==> src/rtl/alu.sv <==
// +------------------------------------------------------------------+
// | Module   : alu                                                   |
// | Function : ADD/SUB/AND/OR with {N,Z,C,V} flags, plus registered  |
// |            copies of result and flags.                           |
// | Revision : 1.0  initial release                                  |
// +------------------------------------------------------------------+
`default_nettype none

module alu #(
  parameter int WIDTH = 32
) (
  input  logic             clk,
  input  logic             rst_n,
  input  logic [WIDTH-1:0] a,
  input  logic [WIDTH-1:0] b,
  input  logic [1:0]       control,
  output logic [WIDTH-1:0] result,
  output logic [3:0]       flags,
  output logic [WIDTH-1:0] result_q,
  output logic [3:0]       flags_q
);

  localparam logic [1:0] c_OP_ADD = 2'b00;
  localparam logic [1:0] c_OP_SUB = 2'b01;
  localparam logic [1:0] c_OP_AND = 2'b10;
  localparam logic [1:0] c_OP_OR  = 2'b11;

  logic [WIDTH:0]   w_ext;
  logic [WIDTH-1:0] w_result;
  logic             w_carry;
  logic             w_neg;
  logic             w_zero;

  // Arithmetic runs one bit wider so the top bit is carry-out on ADD and borrow on SUB.
  always_comb begin
    w_ext    = '0;
    w_result = '0;
    w_carry  = 1'b0;
    case (control)
      c_OP_ADD: begin
        w_ext    = {1'b0, a} + {1'b0, b};
        w_result = w_ext[WIDTH-1:0];
        w_carry  = w_ext[WIDTH];
      end
      c_OP_SUB: begin
        w_ext    = {1'b0, a} - {1'b0, b};
        w_result = w_ext[WIDTH-1:0];
        w_carry  = w_ext[WIDTH];
      end
      c_OP_AND: w_result = a & b;
      c_OP_OR:  w_result = a | b;
      default: begin
        w_ext    = '0;
        w_result = '0;
        w_carry  = 1'b0;
      end
    endcase
  end

  assign w_neg  = w_result[WIDTH-1];
  assign w_zero = (w_result == '0);

  // V deliberately mirrors C: it flags unsigned overflow/underflow, not signed overflow.
  assign result = w_result;
  assign flags  = {w_neg, w_zero, w_carry, w_carry};

  always_ff @(posedge clk or negedge rst_n) begin
    if (!rst_n) begin
      result_q <= '0;
      flags_q  <= 4'b0000;
    end else begin
      result_q <= result;
      flags_q  <= flags;
    end
  end

endmodule

`default_nettype wire

==> config.mk <==
export PLATFORM = asap7
export DESIGN_NAME = alu
export DESIGN_NICKNAME = d
export VERILOG_FILES = /design/src/rtl/alu.sv
export SDC_FILE = /design/constraint.sdc
export NUM_CORES = 1
export LEC_CHECK = 0
export CAP_MARGIN = 20
export CORE_ASPECT_RATIO = 0.5
export CORE_MARGIN = 3
export CORE_UTILIZATION = 70
export CORNER = BC
export DETAILED_ROUTE_END_ITERATION = 8
export DONT_BUFFER_PORTS = 1
export MAX_ROUTING_LAYER = M5
export PLACE_DENSITY = 0.95
export SLEW_MARGIN = 30
export SYNTH_ARGS = -nofsm -noshare
export SYNTH_HDL_FRONTEND = slang
export SYNTH_SLANG_ARGS = --single-unit
==> constraint.sdc <==
# times in ps, capacitances in fF
create_clock -name clk -period 1628 [get_ports clk]
set_clock_uncertainty 20 [all_clocks]
set_input_delay 407 -clock clk [delete_from_list [all_inputs] [get_ports clk]]
set_output_delay 407 -clock clk [all_outputs]
set_load 5 [all_outputs]
==> run summary, run 1 <==
H-tree levels - 2
Asr flop ratio synth - 100.0%
Port buffer count - 0
Status - completed
Gr usage total - 12.21%
Clock buffer depth - 2
CP Buf/Inv Count - 1
Syn Inst Count - 964
End-of-flow core utilization - 71.77%
Final worst setup slack - 372.2 ps
Cts repair resizes - 0
Syn. warnings - 1
Count of final max-slew check failures - 0
Starting DRT DRC Count - 332
CTS tree - done
# diodes - 0
Synth cell count leaders - INVx1 (126), AO21x1 (88), AND2x2 (78), MAJx2 (78), BUFx2 (65)
Fmax - 0.7963 GHz
Worst path max stage delay - 60 ps
Area leader, netlist - DFFASRHQNx1
CTS Buf Count - 5
Critical-path cell list - INVx1 > NAND2x1 > NOR3x1 > OR5x1 > OR5x1 > NOR2x1 > AND5x1 > AND5x1 > AND5x1 > AND5x1 > AND5x2
First-pass GRT wire length - 4239 um
Clock Sinks - 34
RSZ-0062 raised after global routing - no
Arr. time, crit path - 829 ps
Setup WS pre-CTS - 386.1 ps
Nets@finish - 998
Core ar. - 145.5 um^2
Synth Register Bits - 34
Share of layout cells above drive strength 1 - 34.34%
Crit path max fanout - 58
Clk slew on worst S/H paths - 18 ps
CP Capture Type - output port
Final HPWL DP - 2348 um
M3 wire len - 1397 um
P per Cell Area - 1623 mW/mm^2
Startpoint types - input pin
Number of global-route vias before repair - 7,738
Crit path max-delay family - simple AND/OR/NAND/NOR gates
Max-Cap Viols - 0
Most common cell in the synthesized netlist - INVx1
Wire length on M4 - 489 um
Synth cell types - 44
Via/cell ratio - 9.000
Hold Violations, Final - 0
Final min period - 1256 ps
Mean Syn Cell Area - 0.1103 um^2
Clock root buffer - BUFx4
DR WL/cell - 2.865 um
I/O Pins - 140
Hold/Removal Path Class - in2async
Final WL - 2839 um
Ranking of synthesized cells by area - DFFASRHQNx1 (12%), MAJx2 (9.6%), AO21x1 (7.2%), AND2x2 (6.4%), INVx1 (5.2%)
Cell mode on critical path - AND5x1
Register area share after synthesis - 12.12%
Area delta synth->final - -1.810%
Synthesized area - 106.4 um^2
DRT Pass-1 Iters - 4
Worst Max-Slew Pin Slew - 157.0 ps
Required @ worst endpoint - 1201 ps
Hold Buf Count CTS - 0
Fin crit share - 77.14%
# rows - 31
Initial Util - 73.09%
Total global routing overflow - 0
Crit path kind - in2out
Post-CTS Setup Repair Bufs - 0
Post-route ant nets - 0
Chip height - 14.72 um
Largest net degree at the start of global routing - 77
Top_reg_cell synth - DFFASRHQNx1
Max VDD drop - 0.0006233 V
Leakage - 64.07 nW
DRC viols - 0
Power Total - 0.1695 mW
Final RePlAce weighted congestion - 0.6872
M2 wire length - 775 um
Max-slew headroom at the worst pin - 50.94%
Setup violations, final - 0
Via count - 8,919
CP max-delay cell - NAND2x1
Setup TNS - 0 ps
Chip width - 23.43 um
Die Footprint - 344.9 um^2
Top cell type's share of synthesized area - 12.12%
## flip-flops by register name, indices dropped and copies added, names as in the netlist
register	count
result_q	31
flags_q	3
## where the power goes
part / internal, mW / switching, mW
logic: 0.0462 / 0.0669
registers: 0.0319 / 0.00135
clock network: 0.0110 / 0.0122
total: 0.0891 / 0.0804
## cell families (layout without fill, tap and decap cells)
group | count (synthesis) | count (layout) | share of synthesized area (%)
AO/OA/AOI/OAI | 269 | 269 | 30.51
AND/OR/NAND/NOR | 326 | 326 | 28.74
adder cells (fa/ha/maj) | 80 | 80 | 10.01
buffers and inverters | 204 | 136 | 10.99
other | 1 | 34 | 0.04112
XOR/XNOR | 50 | 50 | 7.593
flip-flops | 34 | 34 | 12.12
## routing by layer
metal | track usage (%) | vias to the layer above | share of wire [%]
M2 | 17.36 | 4694 | 27
M7 | - | - | 0
M1 | - | 3232 | -
M4 | 4.989 | 143 | 17
M3 | 20.32 | 850 | 49
M6 | - | 0 | 0
M5 | 2.735 | 0 | 6.2
## how the worst max path moves through the flow
stage	startpoint	endpoint	slack, ps	cells past startpoint
global route	control[1]	flags[2]	373	11
detailed placement	control[1]	flags[2]	386	11
global placement	control[1]	flags[2]	393	11
floorplan	a[0]	flags[2]	435	15
finish	control[1]	flags[2]	372	11
CTS	control[1]	flags[2]	384	11
## through the flow
step,instances,hold slack (ps),cell area (um^2)
floorplan,997,370.1,107.8
global placement,983,371.4,103.6
detailed placement,983,371.5,103.6
CTS,991,324.0,104.5
global route,991,321.7,104.5
finish,991,323.6,104.5
## cells in the final DEF, fill, tap and decap left out, drive strengths merged, types with 3 or more instances in the layout
| cell type | instances |
|---|---|
| OR5 | 3 |
| NAND3 | 4 |
| NOR2 | 46 |
| AND3 | 43 |
| AO22 | 4 |
| OA22 | 4 |
| XNOR2 | 28 |
| OR2 | 23 |
| AOI221 | 8 |
| AOI211 | 10 |
| AO221 | 29 |
| BUF | 6 |
| AOI21 | 20 |
| AO32 | 9 |
| NAND2 | 62 |
| OR3 | 31 |
| AO211 | 5 |
| AO31 | 7 |
| DFFASRHQN | 34 |
| AND5 | 7 |
| INV | 130 |
| OA21 | 36 |
| OA211 | 26 |
| AND4 | 11 |
| AND2 | 78 |
| TIEHI | 34 |
| OR4 | 3 |
| OAI21 | 15 |
| AO21 | 88 |
| NOR3 | 15 |
| MAJ | 78 |
| XOR2 | 22 |
## final cells by class
class / instances / area (um^2)
Tap cell: 62 / 1.808
Fill cell: 681 / 41.09
Inverter: 128 / 5.642
Clock inverter: 2 / 0.1895
Sequential cell: 34 / 12.89
Tie cell: 34 / 1.487
Multi-Input combinational cell: 725 / 81.75
Clock buffer: 6 / 0.6853
Power figures use the tool's default switching activity.
==> run 2: changes to the inputs <==
ABC_AREA = 1   (was default)
CORE_UTILIZATION = 66   (was 70)
PLACE_DENSITY = 0.92   (was 0.95)
clock period = 1290 ps   (was 1628 ps; I/O delays follow)
==> run 2 against run 1 <==
  * Combinational power increased by 50%
  * Critical path type unchanged
  * Non-clock buffer count increased by 1
  * Largest power group unchanged
  * Power is 43% higher
  * Utilization decreased by 1.9 points
  * Worst setup slack got worse by 43 ps
==> run summary, run 2 <==
Required @ worst endpoint - 948 ps (was 1201 ps)
Biggest regs - result_q: 31 flops, flags_q: 3 flops (unchanged)
P per Cell Area - 1983 mW/mm^2 (was 1623 mW/mm^2)
Ranking of synthesized cells by area - OAI21x1 (14%), NAND2x1 (14%), AOI21x1 (13%), NOR2x1 (12%), DFFASRHQNx1 (11%) (was DFFASRHQNx1 (12%), MAJx2 (9.6%), AO21x1 (7.2%), AND2x2 (6.4%), INVx1 (5.2%))
M2 wire length - 901 um (was 775 um)
Hold/Removal Path Class - in2async (unchanged)
Chip width - 25.12 um (was 23.43 um)
Share of layout cells above drive strength 1 - 15.44% (was 34.34%)
Most frequent cells in the layout - INVx1 (261), NAND2x1 (194), NOR2x1 (168) (was INVx1 (126), AO21x1 (88), AND2x2 (78), MAJx2 (78), NAND2x1 (62))
RSZ-0062 raised after global routing - no (unchanged)
Number of global-route vias before repair - 8,989 (was 7,738)
Final WL - 3230 um (was 2839 um)
First-pass GRT wire length - 4926 um (was 4239 um)
Via/cell ratio - 7.717 (was 9.000)
M3 wire len - 1592 um (was 1397 um)
Synth cell count leaders - INVx1 (261), NAND2x1 (194), NOR2x1 (168), OAI21x1 (149), AOI21x1 (132) (was INVx1 (126), AO21x1 (88), AND2x2 (78), MAJx2 (78), BUFx2 (65))
Crit path kind - in2out (unchanged)
Crit path max fanout - 28 (was 58)
Most common cell in the synthesized netlist - INVx1 (unchanged)
# diodes - 0 (unchanged)
Final RePlAce weighted congestion - 0.7228 (was 0.6872)
Dpl cell area - 121.3 um^2 (was 103.6 um^2)
Count of final max-slew check failures - 0 (unchanged)
Max-slew headroom at the worst pin - 54.22% (was 50.94%)
CP Buf/Inv Count - 1 (unchanged)
H-tree levels - 2 (unchanged)
DRC viols - 0 (unchanged)
Top reg by flops - result_q (unchanged)
End-of-flow core utilization - 69.91% (was 71.77%)
Cell mode on critical path - NAND2x1 (was AND5x1)
DRT Pass-1 Iters - 4 (unchanged)
Fin crit share - 74.50%
Clock Sinks - 34 (unchanged)
Setup TNS - 0 ps (unchanged)
Initial Util - 68.95% (was 73.09%)
Syn Inst Count - 1,215 (was 964)
CTS Buf Count - 5 (unchanged)
CP Capture Type - output port (unchanged)
CTS tree - done (unchanged)
Top_reg_cell synth - DFFASRHQNx1 (unchanged)
Clock buffer depth - 2 (unchanged)
Chip height - 15.56 um (was 14.72 um)
Final Non-Filler Cells - 1,292 (was 991)
Max VDD drop - 0.0006075 V (was 0.0006233 V)
Worst path max stage delay - 77 ps (was 60 ps)
Critical-path cell list - NOR2x2 > INVx1 > AOI21x1 > AOI21x1 > NAND2x1 > NOR2x1 > NAND2x1 > NOR2x1 > NAND2x1 > NOR3x1 > NAND2x1 > NOR3x1 (was INVx1 > NAND2x1 > NOR3x1 > OR5x1 > OR5x1 > NOR2x1 > AND5x1 > AND5x1 > AND5x1 > AND5x1 > AND5x2)
Arr. time, crit path - 619 ps (was 829 ps)
DR WL/cell - 2.500 um (was 2.865 um)
Total global routing overflow - 0 (unchanged)
# rows - 34 (was 31)
Starting DRT DRC Count - 129 (was 332)
Design area - 122.3 um^2 (was 104.5 um^2)
Status - completed (unchanged)
Crit path max-delay family - simple AND/OR/NAND/NOR gates (unchanged)
Area delta synth->final - 1.389% (was -1.810%)
Wire length on M4 - 573 um (was 489 um)
Post-route ant nets - 0 (unchanged)
Post-CTS Setup Repair Bufs - 0 (unchanged)
Nets@finish - 1,293 (was 998)
Max-Cap Viols - 0 (unchanged)
Asr flop ratio synth - 100.0% (unchanged)
Synth cell types - 35 (was 44)
Gr usage total - 12.58% (was 12.21%)
Mean Syn Cell Area - 0.09930 um^2 (was 0.1103 um^2)
Final HPWL DP - 2944 um (was 2348 um)
Startpoint types - input pin (unchanged)
Register area share after synthesis - 10.68% (was 12.12%)
Top cell type's share of synthesized area - 14.40% (was 12.12%)
Largest net degree at the start of global routing - 35 (was 77)
# fillers - 837 (was 681)
Die Footprint - 390.9 um^2 (was 344.9 um^2)
I/O Pins - 140 (unchanged)
Commonest non-fill, non-tap cell in the layout - INVx1 (unchanged)
Max FFs per register - 31 (unchanged)
Final min period - 961.0 ps
Area leader, netlist - OAI21x1 (was DFFASRHQNx1)
Clk slew on worst S/H paths - 16 ps (was 18 ps)
Worst Max-Slew Pin Slew - 146.5 ps (was 157.0 ps)
Port buffer count - 0 (unchanged)
Clock root buffer - BUFx4 (unchanged)
Synthesized area - 120.7 um^2 (was 106.4 um^2)
Hold Buf Count CTS - 0 (unchanged)
Setup violations, final - 0 (unchanged)
Fmax - 1.041 GHz
Hold Violations, Final - 0 (unchanged)
Core ar. - 175.0 um^2 (was 145.5 um^2)
Synth Register Bits - 34 (unchanged)
Placed Instances - 1,284 (was 983)
Via count - 9,970 (was 8,919)
Syn. warnings - 1 (unchanged)
CP max-delay cell - INVx1 (was NAND2x1)
Leakage - 68.75 nW (was 64.07 nW)
Cts repair resizes - 0 (unchanged)
Power Total - 0.2426 mW (was 0.1695 mW)
-- run 2: cell count changes after synthesis, moves of 29 or more --
cell	previous run	this run
BUFx2	65	23
NOR2x1	46	168
INVx1	126	261
AND3x1	43	2
MAJx2	78	13
OAI21x1	15	149
AOI21x1	20	132
AO21x1	88	27
OR3x1	31	2
NAND2x1	62	194
-- run 2: worst max-delay path by stage --
| stage | from | endpoint | slack (ps) | cells after the start |
|---|---|---|---|---|
| after detailed placement | control[1] | flags[2] | 335 | 12 |
| final | control[1] | flags[2] | 329 | 12 |
| after CTS | control[1] | flags[2] | 335 | 12 |
| after floorplan | a[0] | flags[2] | 367 | 17 |
| after global routing | control[1] | flags[2] | 320 | 12 |
| after global placement | control[1] | flags[2] | 335 | 12 |
-- run 2: metal layers --
layer	up-vias	part of all wire [%]	GRT usage, %
M6	0	0	-
M4	131	18	4.875
M2	5204	28	18.79
M5	0	5.0	2.436
M3	888	49	20.67
M1	3747	-	-
M7	-	0	-
-- run 2: through the flow --
stage / setup slack [ps] / hold slack, ps
floorplan: 367.1 / 285.6
global placement: 334.6 / 287.1
detailed placement: 334.6 / 287.1
CTS: 334.8 / 240.4
global route: 320.1 / 238.5
finish: 329.0 / 240.4
-- run 2: cell type report --
class	instances	area (um^2)	area share (%)
Sequential cell	34	12.89	10.54
Timing Repair Buffer	1	0.08748	0.07151
Clock buffer	7	0.9185	0.7509
Tie cell	34	1.487	1.216
Inverter	264	11.59	9.476
Multi-Input combinational cell	883	93.28	76.26
Tap cell	68	1.983	1.621
Clock inverter	1	0.08748	0.07151
-- run 2: where the power goes --
group          switching (mW)  internal [mW]  total [mW]
combinational           0.118         0.0504       0.169
sequential            0.00159         0.0389      0.0405
clock                  0.0150         0.0184      0.0334
-- run 2: logic make-up after synthesis --
logic type / synth area share [%]
buffers and inverters: 11.96
and+or+nand+nor: 35.83
adders and majority gates: 1.752
AOI/OAI and AO/OA: 34.26
DFF: 10.68
xor gates and xnor gates: 5.474
other: 0.03625
==> run 3: changes to the inputs <==
CORE_UTILIZATION = 59   (was 66)
PLACE_DENSITY = 0.87   (was 0.92)
clock period = 865 ps   (was 1290 ps; I/O delays follow)
==> run 3 against run 2 <==
  * Sequential power rose by 49%
  * Critical path type unchanged
  * Die area rose by 8.1%
  * Clock power rose by 16%
  * Worst hold slack got worse by 110 ps
  * Largest power group unchanged
  * Highest routed layer unchanged
  * Global-route usage shrank 0.93 points
  * First-iteration DRC count grew 14%
==> run summary, run 3 (synthesized netlist as in run 2, its figures left out) <==
I/O Pins - 140 (unchanged)
Gr usage total - 11.65% (was 12.58%)
RSZ-0062 raised after global routing - no (unchanged)
Total global routing overflow - 0 (unchanged)
DRT Pass-1 Iters - 4 (unchanged)
Cts repair resizes - 0 (unchanged)
Initial Util - 61.46% (was 68.95%)
Crit path max fanout - 23 (was 28)
Area delta synth->final - 1.402% (was 1.389%)
CP Capture Type - output port (unchanged)
Placed Instances - 1,290 (was 1,284)
Setup violations, final - 0 (unchanged)
Max-slew headroom at the worst pin - 63.49% (was 54.22%)
Grt M3 use - 18.99% (was 20.67%)
CTS tree - done (unchanged)
Startpoint types - input pin (unchanged)
Final worst setup slack - 125.8 ps (was 329.0 ps)
Final WL - 3241 um (was 3230 um)
End-of-flow core utilization - 62.32% (was 69.91%)
DR WL/cell - 2.497 um (was 2.500 um)
Nets@finish - 1,295 (was 1,293)
Final min period - 739.2 ps
Clk slew on worst S/H paths - 16 ps (about the same)
Most frequent cells in the layout - INVx1 (261), NAND2x1 (194), NOR2x1 (168) (unchanged)
Hold Violations, Final - 0 (unchanged)
Core ar. - 196.3 um^2 (was 175.0 um^2)
Final HPWL DP - 2963 um (was 2944 um)
CTS Buf Count - 5 (unchanged)
Crit path kind - in2out (unchanged)
Commonest non-fill, non-tap cell in the layout - INVx1 (unchanged)
# diodes - 0 (unchanged)
Max-Cap Viols - 0 (unchanged)
Hold/Removal Path Class - in2async (unchanged)
Number of global-route vias before repair - 9,029 (was 8,989)
Hold Buf Count CTS - 0 (unchanged)
Chip height - 16.11 um (was 15.56 um)
Max VDD drop - 0.0009039 V (was 0.0006075 V)
Final Non-Filler Cells - 1,298 (was 1,292)
H-tree levels - 2 (unchanged)
Port buffer count - 0 (unchanged)
Setup TNS - 0 ps (unchanged)
Max FFs per register - 31 (unchanged)
DRC viols - 0 (unchanged)
Post-route ant nets - 0 (unchanged)
Biggest regs - result_q: 31 flops, flags_q: 3 flops (unchanged)
P per Cell Area - 2861 mW/mm^2 (was 1983 mW/mm^2)
Worst path max stage delay - 37 ps (was 77 ps)
Clock root buffer - BUFx4 (unchanged)
Clock Sinks - 34 (unchanged)
Via count - 9,816 (was 9,970)
GR Util M2 - 17.37% (was 18.79%)
Post-CTS Setup Repair Bufs - 0 (unchanged)
Design area - 122.3 um^2 (about the same)
Chip width - 26.22 um (was 25.12 um)
Leakage - 68.60 nW (was 68.75 nW)
CP max-delay cell - BUFx3 (was INVx1)
Starting DRT DRC Count - 147 (was 129)
Count of final max-slew check failures - 0 (unchanged)
Worst Max-Slew Pin Slew - 116.8 ps (was 146.5 ps)
Final RePlAce weighted congestion - 0.7131 (was 0.7228)
Global routing's busiest layer - M3 (unchanged)
Top reg by flops - result_q (unchanged)
Fmax - 1.353 GHz
First-pass GRT wire length - 4898 um (was 4926 um)
# rows - 36 (was 34)
Setup WS pre-CTS - 125.7 ps (was 334.6 ps)
Die Footprint - 422.5 um^2 (was 390.9 um^2)
Required @ worst endpoint - 629 ps (was 948 ps)
Via/cell ratio - 7.562 (was 7.717)
Dpl cell area - 121.6 um^2 (was 121.3 um^2)
Critical-path cell list - INVx1 > NOR2x1 > BUFx3 > AOI22x1 > NAND2x1 > OR2x2 > NOR2x1 > NAND3x1 > NOR2x1 > NAND2x1 > NOR2x1 > NAND2x1 > NOR3x1 > NAND2x1 > NOR3x1 (was NOR2x2 > INVx1 > AOI21x1 > AOI21x1 > NAND2x1 > NOR2x1 > NAND2x1 > NOR2x1 > NAND2x1 > NOR3x1 > NAND2x1 > NOR3x1)
Share of layout cells above drive strength 1 - 15.58% (was 15.44%)
Clock buffer depth - 2 (unchanged)
Largest net degree at the start of global routing - 35 (unchanged)
Status - completed (unchanged)
Fin crit share - 85.46%
M4 Use GR - 4.642% (was 4.875%)
Arr. time, crit path - 503 ps (was 619 ps)
## run 3: cell types whose count changed in the layout (fill, tap and decap cells not counted)
| cell | change |
|---|---|
| BUFx12 | -1 |
| BUFx2 | +2 |
| INVx3 | +1 |
| BUFx8 | -1 |
| INVx4 | -1 |
| BUFx3 | +2 |
## run 3: layout make-up
class | instances | area, um^2
clock buffer | 7 | 0.6561
tie | 34 | 1.487
timing repair buffer | 3 | 0.2624
clock inverter | 1 | 0.07290
tap | 72 | 2.100
sequential | 34 | 12.89
fill | 1012 | 73.96
multi-input combinational | 883 | 93.28
inverter | 264 | 11.59
## run 3: layer usage
metal | part of all wire (%) | routed length (um)
M7 | 0 | 0
M6 | 0 | 0
M5 | 4.8 | 156
M4 | 18 | 580
M3 | 49 | 1588
M2 | 28 | 916
## run 3: power breakdown
part,total [mW],internal [mW],switching (mW)
clock network,0.0389,0.0174,0.0216
registers,0.0605,0.0580,0.00249
logic,0.251,0.0751,0.175
## run 3: stage by stage
stage               power (mW)  hold slack [ps]
floorplan               0.2941            179.3
global placement        0.3083            180.6
detailed placement      0.3118            180.6
CTS                     0.3498            133.1
global route            0.3621            131.6
finish                  0.3500            133.8
## run 3: worst paths after layout
kind,from,end,slack (ps),depth (start not counted)
max,control[0],flags[2],126,15
min,rst_n,result_q[1],134,0
max in group asynchronous,rst_n,result_q[22],676,0
min in group clk,control[1],result_q[0],170,2
## run 3: worst max-delay path: cells and delay by family
kind                   cells  cell delay (ps)
AO/OA/AOI/OAI              1               13
buffers and inverters      2               68
AND/OR/NAND/NOR           12              196
